$ cat config.mk
export PLATFORM = ihp-sg13g2
export DESIGN_NAME = serial_frame_receiver
export DESIGN_NICKNAME = d
export VERILOG_FILES = /design/src/rtl/serial_frame_receiver.sv
export SDC_FILE = /design/constraint.sdc
export NUM_CORES = 1
export LEC_CHECK = 0
export ABC_AREA = 1
export CORE_UTILIZATION = 40
export CTS_BUF_LIST = sg13g2_buf_4 sg13g2_buf_8 sg13g2_buf_16
export CTS_CLUSTER_SIZE = 4
export DETAILED_ROUTE_END_ITERATION = 12
export DONT_BUFFER_PORTS = 1
export GPL_TIMING_DRIVEN = 1
export PLACE_DENSITY = 0.57
export SYNTH_ARGS = -nofsm -noshare
export SYNTH_HDL_FRONTEND = slang
export SYNTH_SLANG_ARGS = --single-unit
$ cat constraint.sdc
create_clock -name clk -period 1.8 [get_ports clk]
set_clock_uncertainty 0.2 [all_clocks]
set_input_delay 0.09 -clock clk [delete_from_list [all_inputs] [get_ports clk]]
set_output_delay 0.09 -clock clk [all_outputs]
set_load 0.1 [all_outputs]
$ cat src/rtl/serial_frame_receiver.sv
// Receiver for the switch-driven serial message link: start/payload/stop framing, MSB first.
// Optional even-parity check enabled by defining PARITY_CHECK_EN (adds par_err).
module serial_frame_receiver #(
    parameter int unsigned CLKS_PER_BIT = 16,
    parameter int unsigned PAYLOAD_W    = 10
) (
    input  logic       clk,
    input  logic       rst,
    input  logic       sin,
    input  logic       en,
    output logic [7:0] data,
    output logic [1:0] chan,
    output logic       valid,
    output logic       busy,
`ifdef PARITY_CHECK_EN
    output logic       par_err,
`endif
    output logic       frame_err
);

    localparam int unsigned CNT_W = $clog2(CLKS_PER_BIT);
    localparam int unsigned BIT_W = $clog2(PAYLOAD_W + 1);

    localparam logic [CNT_W-1:0] CNT_LAST  = CNT_W'(CLKS_PER_BIT - 1);
    localparam logic [CNT_W-1:0] CNT_HALF  = CNT_W'(CLKS_PER_BIT / 2 - 1);
    localparam logic [BIT_W-1:0] BITS_LAST = BIT_W'(PAYLOAD_W - 1);

    typedef enum logic [2:0] {
        S_IDLE,
        S_START,
        S_DATA,
        S_PARITY,
        S_STOP
    } state_t;

    state_t                 state;
    logic [CNT_W-1:0]       cnt;
    logic [BIT_W-1:0]       bit_cnt;
    logic [PAYLOAD_W-1:0]   shreg;
    logic                   sync1;
    logic                   sin_s;
    logic                   sin_prev;
    logic                   frame_ok_c;

    // Two-flop synchroniser plus one history flop for falling-edge detection (idle-high preset)
    always_ff @(posedge clk or negedge rst) begin
        if (!rst) begin
            sync1    <= 1'b1;
            sin_s    <= 1'b1;
            sin_prev <= 1'b1;
        end else begin
            sync1    <= sin;
            sin_s    <= sync1;
            sin_prev <= sin_s;
        end
    end

`ifdef PARITY_CHECK_EN
    logic par_bit;
    logic par_ok_c;

    assign par_ok_c   = ~^{shreg, par_bit};
    assign frame_ok_c = sin_s & par_ok_c;
`else
    assign frame_ok_c = sin_s;
`endif

    // Frame FSM; cnt wraps to 0 at every sample point so samples stay mid-bit
    always_ff @(posedge clk or negedge rst) begin
        if (!rst) begin
            state     <= S_IDLE;
            cnt       <= '0;
            bit_cnt   <= '0;
            shreg     <= '0;
            data      <= '0;
            chan      <= '0;
            valid     <= 1'b0;
            busy      <= 1'b0;
            frame_err <= 1'b0;
`ifdef PARITY_CHECK_EN
            par_bit   <= 1'b0;
            par_err   <= 1'b0;
`endif
        end else begin
            valid <= 1'b0;
            if (!en) begin
                state <= S_IDLE;
                cnt   <= '0;
                busy  <= 1'b0;
            end else begin
                case (state)
                    S_IDLE: begin
                        if (sin_prev && !sin_s) begin
                            state   <= S_START;
                            cnt     <= '0;
                            bit_cnt <= '0;
                            busy    <= 1'b1;
                        end
                    end
                    S_START: begin
                        if (cnt == CNT_HALF) begin
                            cnt <= '0;
                            if (!sin_s) begin
                                state <= S_DATA;
                            end else begin
                                state <= S_IDLE;
                                busy  <= 1'b0;
                            end
                        end else begin
                            cnt <= cnt + 1'b1;
                        end
                    end
                    S_DATA: begin
                        if (cnt == CNT_LAST) begin
                            cnt     <= '0;
                            shreg   <= {shreg[PAYLOAD_W-2:0], sin_s};
                            bit_cnt <= bit_cnt + 1'b1;
                            if (bit_cnt == BITS_LAST) begin
`ifdef PARITY_CHECK_EN
                                state <= S_PARITY;
`else
                                state <= S_STOP;
`endif
                            end
                        end else begin
                            cnt <= cnt + 1'b1;
                        end
                    end
`ifdef PARITY_CHECK_EN
                    S_PARITY: begin
                        if (cnt == CNT_LAST) begin
                            cnt     <= '0;
                            par_bit <= sin_s;
                            state   <= S_STOP;
                        end else begin
                            cnt <= cnt + 1'b1;
                        end
                    end
`endif
                    S_STOP: begin
                        if (cnt == CNT_LAST) begin
                            cnt   <= '0;
                            state <= S_IDLE;
                            busy  <= 1'b0;
                            if (frame_ok_c) begin
                                data      <= shreg[7:0];
                                chan      <= shreg[9:8];
                                valid     <= 1'b1;
                                frame_err <= 1'b0;
`ifdef PARITY_CHECK_EN
                                par_err   <= 1'b0;
`endif
                            end else begin
                                frame_err <= 1'b1;
`ifdef PARITY_CHECK_EN
                                par_err   <= par_err | ~par_ok_c;
`endif
                            end
                        end else begin
                            cnt <= cnt + 1'b1;
                        end
                    end
                    default: begin
                        state <= S_IDLE;
                        cnt   <= '0;
                        busy  <= 1'b0;
                    end
                endcase
            end
        end
    end

endmodule

==> results of run 1 <==
state kept, by name, summed over array words and instances (netlist names), 2 cells and up:
register and count:
shreg 10, data 8, bit_cnt 4, cnt 4, state 3, chan 2
timing repair:
action / 4_1_cts / 5_1_grt
setup buffers: 0 / 0
hold buffers: 3 / 0
endpoints found under the hold margin: 45 / 0
synthesized netlist by cell type, drive strengths merged:
cell	number	share of area, %
nand3	9	2.7
nor2b	2	0.61
and2	1	0.30
xnor2	1	0.49
nor3	2	0.85
o21ai	21	6.4
nand2b	4	1.2
dfrbpq	37	61
inv	26	5.0
nor2	17	4.5
mux2	1	0.61
a21oi	11	3.3
buf	4	1.8
nand2	45	11
report_power, final:
part / total, mW / internal [mW] / switching [mW]
logic: 0.128 / 0.0418 / 0.0860
clock network: 0.368 / 0.188 / 0.180
registers: 1.22 / 1.19 / 0.0283
per-stage QoR:
step | util (%) | power [mW]
floorplan | - | 1.32
global placement | 42.6 | 1.34
detailed placement | 42.6 | 1.34
CTS | 45.4 | 1.73
global route | 46.1 | 1.79
finish | 46.1 | 1.72
final timing paths:
path / slack [ns] / to / depth (start not counted) / start
setup reg to reg: 0.39 / data[2] / 6 / state[0]
min in group asynchronous: 0.40 / cnt[1] / 2 / rst
max in group asynchronous: 0.77 / shreg[2] / 3 / rst
hold reg to reg: -0.0008 / frame_ok_c / 0 / sync1
setup / recovery: 0.38 / shreg[8] / 10 / en
hold / removal: -0.0008 / frame_ok_c / 0 / sync1
layout make-up:
| type | count | area share [%] |
|---|---|---|
| Clock buffer | 9 | 3.97 |
| Clock inverter | 3 | 0.496 |
| Inverter | 26 | 4.52 |
| Multi-Input combinational cell | 114 | 29.4 |
| Sequential cell | 37 | 55.0 |
| Timing Repair Buffer | 26 | 6.56 |
worst reg2reg max path: cells and delay by family, from the launching register on:
| family | cells | stage delay [ns] |
|---|---|---|
| AOI/OAI and AO/OA | 1 | 0.12 |
| buffers and inverters | 1 | 0.19 |
| DFF | 1 | 0.22 |
| and+or+nand+nor | 4 | 0.56 |
layer usage:
metal   share of wire [%]  up-vias  track usage, %
Metal2                 54      521            12.0
Metal1                  -      668               -
Metal3                 44       17            7.12
Metal4                1.7        0           0.129
Metal5                  0        -               0
cells by family (layout without fill, tap and decap cells):
logic type | Yosys count | in the layout
AOI/OAI and AO/OA | 32 | 32
xor gates and xnor gates | 1 | 1
buffers and inverters | 30 | 64
DFF | 37 | 37
muxes | 1 | 1
and+or+nand+nor | 80 | 80
layout by cell type, fill, tap and decap left out, types with 2 or more instances in the layout:
master / count
a21oi_1: 11
dfrbpq_1: 37
buf_4: 9
o21ai_1: 21
buf_1: 23
nor2_2: 3
nand2b_1: 4
dlygate4sd3_1: 3
nand2_1: 41
nor2_1: 14
nand3_1: 9
inv_1: 27
nor2b_1: 2
nand2_2: 4
==> impl_metrics.ini, run 1 <==
[run_status]
status = finished with violations
violations = negative hold slack

[power_and_ir_drop]
powerDensity_mw_per_mm2 = 521
ir_worst_vdd_mv = 3.86
cellLeakagePower_nw = 252

[timing]
max_freq_mhz = 706
timing.hold.ws_ns = -0.000816
hold_viol_final = 1
layout_setup_ws_ns = 0.383
fin_setup_tns_ns = 0
relSlewSlack_pct = 82.7
rsz0062_at_grt = false
setup_viol_count_final = 0
drv_fanout = 0
final.min_clock_period_ns = 1.42
maxSlewViolCount = 0
finalCritPeriodShare_pct = 78.7
tightest_slew_ns = 0.434

[floorplanning]
core-area_sq_mm = 0.00715
die-height_um = 121
fp.dieW_um = 121
die_area_sq_mm = 0.0147
pin_count = 17
start_util_pct = 41.7
rows = 22
num_tap_cells = 0

[setup_path]
cp_slowest_cell = dlygate4sd3_1
critPathCaptureType = flip-flop
crit_path_start_kind = primary input
slowest_delay_ns = 0.39
worstPathRequired_ns = 1.69
path_buf_inv = 4
critPathTopFamily = buffers and inverters
cp_common_cell = nand2_2
arrival_ns = 1.31
worst-path-max-fanout = 8
setup.worst_path.class = primary input to flip-flop
cp_cell_sequence = dlygate4sd3_1 -> inv_1 -> nor2_2 -> nand2b_1 -> a21oi_1 -> nand2_2 -> inv_4 -> nand2_2 -> buf_1 -> o21ai_1

[synth]
synthCells = 181
avgSynthCellArea_sq_um = 16.5
synth_area_sq_mm = 0.00298
ys_seq_area_share_pct = 60.8
synthXorXnorAreaFrac_pct = 0.487
synthMuxAreaShare_pct = 0.608
synth_comb_area_leader = simple AND/OR/NAND/NOR gates
yosys.area_share.simple_pct = 21.7
synth_seq_cells = 37
yosys_warnings = 1
netlist-cell-type-count = 20
synth_compound_area_share_pct = 9.73
synthesis.nets = 185

[clocking]
cts_tree = done
clk_latency_ns = 0.22
root_buffer = buf_4
htreeDepth = 3
post_cts_resized = 0
clock_path_buffers = 2
cts.sinks = 37
cts.clk_slew.worst_paths_ns = 0.04
cts_buffers = 9

[final_layout]
drive_gt1_share_pct = 8.84
diodes = 0
seq_area_sq_mm = 0.00181
multi_input_area_sq_um = 969
syn_to_final_growth_pct = 10.4
fin_cells = 215
fin_nets = 218
fill_cells = 438
final_area_sq_mm = 0.00329

[global_route]
grt_util_all_layers_pct = 4.66
antenna_found_initial = 0
grt_pass1_wl_mm = 7.38
first_global_vias = 1265
grt_max_degree = 38
gr-total-overflow = 0

[detailed_routing]
wl_metal4_um = 76
first_pass_iters = 4
wirelength_mm = 4.56
wl_per_cell_um = 21.2
wl_metal2_mm = 2.46
num_vias = 1206
vias_per_cell = 5.61
ant_nets = 0
drc_errors = 0
route.metal3.wl_mm = 2.03
drtIter0Drc = 92

[placement]
port_buffers = 0
preCtsSetupSlack_ns = 0.383
placed_area_sq_mm = 0.00305
gp_congestion = 0.470
place_hpwl_mm = 3.17
post-place-cells = 193

[job]
max_cap_violations = 0

[worst_hold_path]
hold_path_class = flip-flop to flip-flop
Power figures use the tool's default switching activity.
==> run 2, diff against run 1 <==
- PLACE_DENSITY: 0.57 -> 0.59
- clock period: 1.8 -> 1.3 ns (I/O delays scaled with it)
==> run 2 against run 1 <==
- the run ends with max-fanout violations unresolved
- core utilization rose by 2.4 points
- setup slack worse by 0.33 ns
- critical path type is now flip-flop to flip-flop
- critical endpoint is now busy
- critical path depth shrank 2
- highest routed layer unchanged
- worst hold slack better by 0.0015 ns
==> impl_metrics.ini, run 2 (synthesized netlist as in run 1, its figures left out) <==
[setup_path]
worstSetupPathDepth = 8
rrSetupSlack_ns = 0.05
path_buf_inv = 1
critPathCaptureType = flip-flop
critPathTopFamily = simple AND/OR/NAND/NOR gates
cp_slowest_cell = dfrbpq_2
worst-path-max-fanout = 5
cp_cell_sequence = buf_1 -> nand3_1 -> nor2_1 -> nor2_1 -> nor2_1 -> nand3_1 -> nand2_1 -> nand2_1
r2r_start = cnt[0]
slowest_delay_ns = 0.19
r2r_cells = 8
arrival_ns = 1.16
worstPathRequired_ns = 1.21
cp_common_cell = nor2_1
r2r-end = busy
setup.worst_path.class = flip-flop to flip-flop
crit_path_start_kind = flip-flop

[floorplanning]
die-height_um = 121
pin_count = 17
num_tap_cells = 0
rows = 22
start_util_pct = 41.7
fp.dieW_um = 121
die_area_sq_mm = 0.0147
core-area_sq_mm = 0.00715

[timing]
max_freq_mhz = 801
drv_fanout = 1
relSlewSlack_pct = 83.2
maxSlewViolCount = 0
finalCritPeriodShare_pct = 96.0
hold_viol_final = 0
setup_viol_count_final = 0
layout_setup_ws_ns = 0.0523
final.min_clock_period_ns = 1.25
rsz0062_at_grt = true
tightest_slew_ns = 0.422

[placement]
gp_congestion = 0.463
place_hpwl_mm = 3.19
preCtsSetupSlack_ns = -0.0127
port_buffers = 0

[global_route]
grt_util_all_layers_pct = 4.61
grt_pass1_wl_mm = 7.24
antenna_found_initial = 0
gr-total-overflow = 0
first_global_vias = 1280
grt_max_degree = 38

[final_layout]
final_common_cell = nand2_1
multi_input_area_sq_um = 980
largestRegisters = shreg x10, data x8
final_cell_mix = nand2_1 (39), dfrbpq_1 (33), inv_1 (27), buf_1 (25), o21ai_1 (21)
diodes = 0
syn_to_final_growth_pct = 16.2
largest_register_ffs = 10
fill_cells = 427
top_register = shreg
drive_gt1_share_pct = 15.1
seq_area_sq_mm = 0.00182
fin_nets = 228

[detailed_routing]
vias_per_cell = 5.66
ant_nets = 0
num_vias = 1273
wirelength_mm = 4.56
first_pass_iters = 4
wl_per_cell_um = 20.3
drtIter0Drc = 151
drc_errors = 0

[clocking]
cts.clk_slew.worst_paths_ns = 0.04
cts.sinks = 37
cts_buffers = 9
cts_tree = done
root_buffer = buf_4
clk_latency_ns = 0.22
htreeDepth = 3
clock_path_buffers = 2

[run_status]
status = finished with violations
violations = max-fanout violations

[power_and_ir_drop]
powerDensity_mw_per_mm2 = 694
ir_worst_vdd_mv = 3.93
cellLeakagePower_nw = 243
finalPower_mw = 2.41

[worst_hold_path]
hold_path_class = flip-flop to flip-flop
whs_endpoint = frame_ok_c
worstHoldStart = sync1
min_path_cells = 0

[job]
max_cap_violations = 0
-- run 2: changes by cell type in the layout (fill, tap and decap cells not counted), sizes merged --
cell	previous run	this run
buf	32	42
dlygate4sd2	0	1
dlygate4sd3	3	2
-- run 2: where the power goes --
part           switching [mW]  internal [mW]
registers              0.0335           1.65
logic                   0.131         0.0722
clock network           0.256          0.260
total                   0.420           1.99
-- run 2: worst register-to-register path, stage delays in order (launching register included) --
cell	delay (ns)
dfrbpq_2	0.19
buf_1	0.09
nand3_1	0.13
nor2_1	0.08
nor2_1	0.07
nor2_1	0.16
nand3_1	0.11
nand2_1	0.05
nand2_1	0.04
-- run 2: layout make-up --
type,count,share of cell area [%]
Clock buffer,9,3.77
Clock inverter,3,0.471
Inverter,26,4.29
Multi-Input combinational cell,114,28.3
Sequential cell,37,52.5
Timing Repair Buffer,36,10.7
-- run 2: worst max-delay path by stage --
stage	from	endpoint
after floorplan	state[1]	shreg[1]
after global placement	cnt[0]	shreg[7]
after detailed placement	cnt[0]	data[4]
after CTS	en	shreg[2]
after global routing	cnt[0]	busy
final	cnt[0]	busy
-- run 2: metrics by stage --
| stage | cells | hold WS [ns] | instance area [sq um] | util [%] | TNS [ns] |
|---|---|---|---|---|---|
| finish | 225 | 0.000647 | 3470 | 48.5 | 0 |
| floorplan | 181 | -0.0842 | 2980 | - | 0 |
| CTS | 213 | -0.260 | 3280 | 45.9 | 0 |
| detailed placement | 199 | -0.0794 | 3100 | 43.3 | -0.0127 |
| global placement | 199 | -0.0809 | 3100 | 43.3 | 0 |
| global route | 225 | 0.0106 | 3470 | 48.5 | -0.188 |
-- run 2: what timing repair did --
item,4_1_cts,5_1_grt
gates cloned,0,0
resized for setup,1,15
hold endpoints to repair,48,37
setup endpoints to repair,1,25
pin swaps,0,4
hold buffers,2,2
setup buffers,0,10
-- run 2: layer usage --
layer	wire length [um]	part of all wire (%)	track usage (%)
Metal2	2480	54	11.1
Metal4	207	4.5	0.388
Metal3	1870	41	7.39
Metal5	0	0	0
==> run 3, diff against run 2 <==
- BUFFER_PORTS_ARGS: default -> -buffer_cell sg13g2_buf_4
- DONT_BUFFER_PORTS: 1 -> default
- PLACE_DENSITY: 0.59 -> 0.62
==> run 3 against run 2 <==
- the flow finishes with violations (negative hold slack)
- worst hold slack worse by 0.0051 ns
- global-route usage rose by 0.085 points
- sequential power barely moved
- sequential share of layout area fell by 1.3 points
- power decreased by 0.83%
- sequential cell count did not move
- combinational power decreased by 8%
- first-iteration DRC count is 51% lower
- highest routed layer unchanged
- register-to-register slack better by 0.04 ns
- count of clock-buffer cells in the layout unchanged
- via count fell by 2.1%
==> impl_metrics.ini, run 3 (synthesized netlist as in run 1, its figures left out) <==
[placement]
gp_congestion = 0.458
place_hpwl_mm = 3.49
port_buffers = 16

[timing]
final.min_clock_period_ns = 1.21
relSlewSlack_pct = 91.1
drv_fanout = 0
maxSlewViolCount = 0
finalCritPeriodShare_pct = 92.8
hold_viol_final = 4
rsz0062_at_grt = false
setup_viol_count_final = 0
tightest_slew_ns = 0.223
timing.hold.ws_ns = -0.00444
fin_setup_tns_ns = 0
max_freq_mhz = 829

[final_layout]
multi_input_area_sq_um = 976
diodes = 0
final_common_cell = nand2_1
fill_cells = 427
drive_gt1_share_pct = 20.2
largestRegisters = shreg x10, data x8
syn_to_final_growth_pct = 19.0
seq_area_sq_mm = 0.00182
largest_register_ffs = 10
top_register = shreg
final_cell_mix = nand2_1 (40), dfrbpq_1 (34), buf_4 (29), inv_1 (27), o21ai_1 (21)
fin_nets = 231

[clocking]
clock_path_buffers = 2
cts.sinks = 37
cts_tree = done
cts.clk_slew.worst_paths_ns = 0.04
htreeDepth = 3
root_buffer = buf_4
cts_buffers = 9
clk_latency_ns = 0.22

[global_route]
gr-total-overflow = 0
antenna_found_initial = 0
grt_util_all_layers_pct = 4.69
first_global_vias = 1320
grt_pass1_wl_mm = 7.52
grt_max_degree = 9

[setup_path]
path_buf_inv = 3
arrival_ns = 1.09
r2r_cells = 9
crit_path_start_kind = flip-flop
critPathCaptureType = flip-flop
r2r_start = cnt[2]
setup.worst_path.class = flip-flop to flip-flop
critPathTopFamily = simple AND/OR/NAND/NOR gates
slowest_delay_ns = 0.21
cp_cell_sequence = inv_1 -> nor2_2 -> nand2_2 -> nand2_1 -> nand2_2 -> inv_4 -> nand2_2 -> buf_4 -> o21ai_1
worst-path-max-fanout = 8
cp_common_cell = nand2_2
r2r-end = shreg[3]
rrSetupSlack_ns = 0.09
worstPathRequired_ns = 1.19
cp_slowest_cell = dfrbpq_1

[power_and_ir_drop]
p_clk_share_pct = 21.2
internal_power_mw = 1.98
cellLeakagePower_nw = 240
ir_worst_vdd_mv = 7.18
pwr-share-comb_pct = 7.8
p_sw_mw = 0.404
sequentialPowerShare_pct = 71.0
swShare_pct = 16.9
powerDensity_mw_per_mm2 = 673

[floorplanning]
pin_count = 17
fp.dieW_um = 121
num_tap_cells = 0
rows = 22
start_util_pct = 41.7
die_area_sq_mm = 0.0147
die-height_um = 121
core-area_sq_mm = 0.00715

[worst_hold_path]
whs_endpoint = cnt[2]
worstHoldStart = en
hold_path_class = primary input to flip-flop
min_path_cells = 5

[detailed_routing]
first_pass_iters = 3
ant_nets = 0
drc_errors = 0
num_vias = 1246
wirelength_mm = 4.53
vias_per_cell = 5.46
wl_per_cell_um = 19.9
drtIter0Drc = 74

[job]
max_cap_violations = 0

[run_status]
violations = negative hold slack
status = finished with violations
==> run 3: changes by cell type in the layout (fill, tap and decap cells not counted) <==
cell,before,now
dlygate4sd2_1,1,0
dfrbpq_1,33,34
buf_4,10,29
buf_2,4,2
dfrbpq_2,4,3
buf_1,25,14
nand2_1,39,40
dlygate4sd3_1,2,3
nand2_2,6,5
buf_16,1,0
buf_8,2,0
==> run 3: tightest hold or removal path, delay by kind of cell <==
kind / cells / cell delay, ns
compound gates: 1 / 0.07
simple gates: 2 / 0.13
buf+inv: 2 / 0.11
==> run 3: through the flow <==
step                instance area [sq um]  std cells  setup WS, ns  util [%]  power, mW
finish                               3550        228        0.0933      49.7       2.39
global route                         3550        228      0.000932      49.7       2.48
CTS                                  3470        223       0.00121      48.6       2.40
detailed placement                   3280        209       0.00597      45.9       1.89
global placement                     3280        209        0.0558      45.9       1.88
floorplan                            2980        181         0.172         -       1.82
==> run 3: power groups by stage <==
stage	sequential [mW]	clock [mW]	combinational (mW)
after floorplan	1.72	0	0.106
after global placement	1.70	0	0.174
after detailed placement	1.71	0	0.180
after CTS	1.69	0.526	0.184
after global routing	1.70	0.573	0.211
final	1.69	0.507	0.186
==> run 3: cell type report <==
class | instances | share of cell area, %
Clock inverter | 3 | 0.460
Clock buffer | 9 | 3.68
Sequential cell | 37 | 51.2
Timing Repair Buffer | 39 | 12.9
Multi-Input combinational cell | 114 | 27.5
Inverter | 26 | 4.19
==> run 3: what timing repair did <==
action	in CTS	in global routing
hold buffers	2	1
setup endpoints to repair	6	27
resized for setup	3	10
setup buffers	0	4
hold endpoints to repair	12	3
pin swaps	0	2
==> run 3: routing by layer <==
layer	track usage, %	wire length [um]
Metal5	0	0
Metal4	0	31
Metal3	7.76	1960
Metal2	11.4	2530
==> run 3: worst max path at each step <==
| stage | endpoint | start | slack (ns) | cells after the start |
|---|---|---|---|---|
| 2_1_floorplan | shreg[1] | state[1] | 0.17 | 9 |
| 3_3_place_gp | shreg[1] | cnt[0] | 0.06 | 9 |
| 3_5_place_dp | shreg[8] | state[2] | 0.006 | 8 |
| 4_1_cts | shreg[3] | state[2] | 0.001 | 8 |
| 5_1_grt | shreg[3] | cnt[2] | 0.0009 | 9 |
| 6_report | shreg[3] | cnt[2] | 0.09 | 9 |
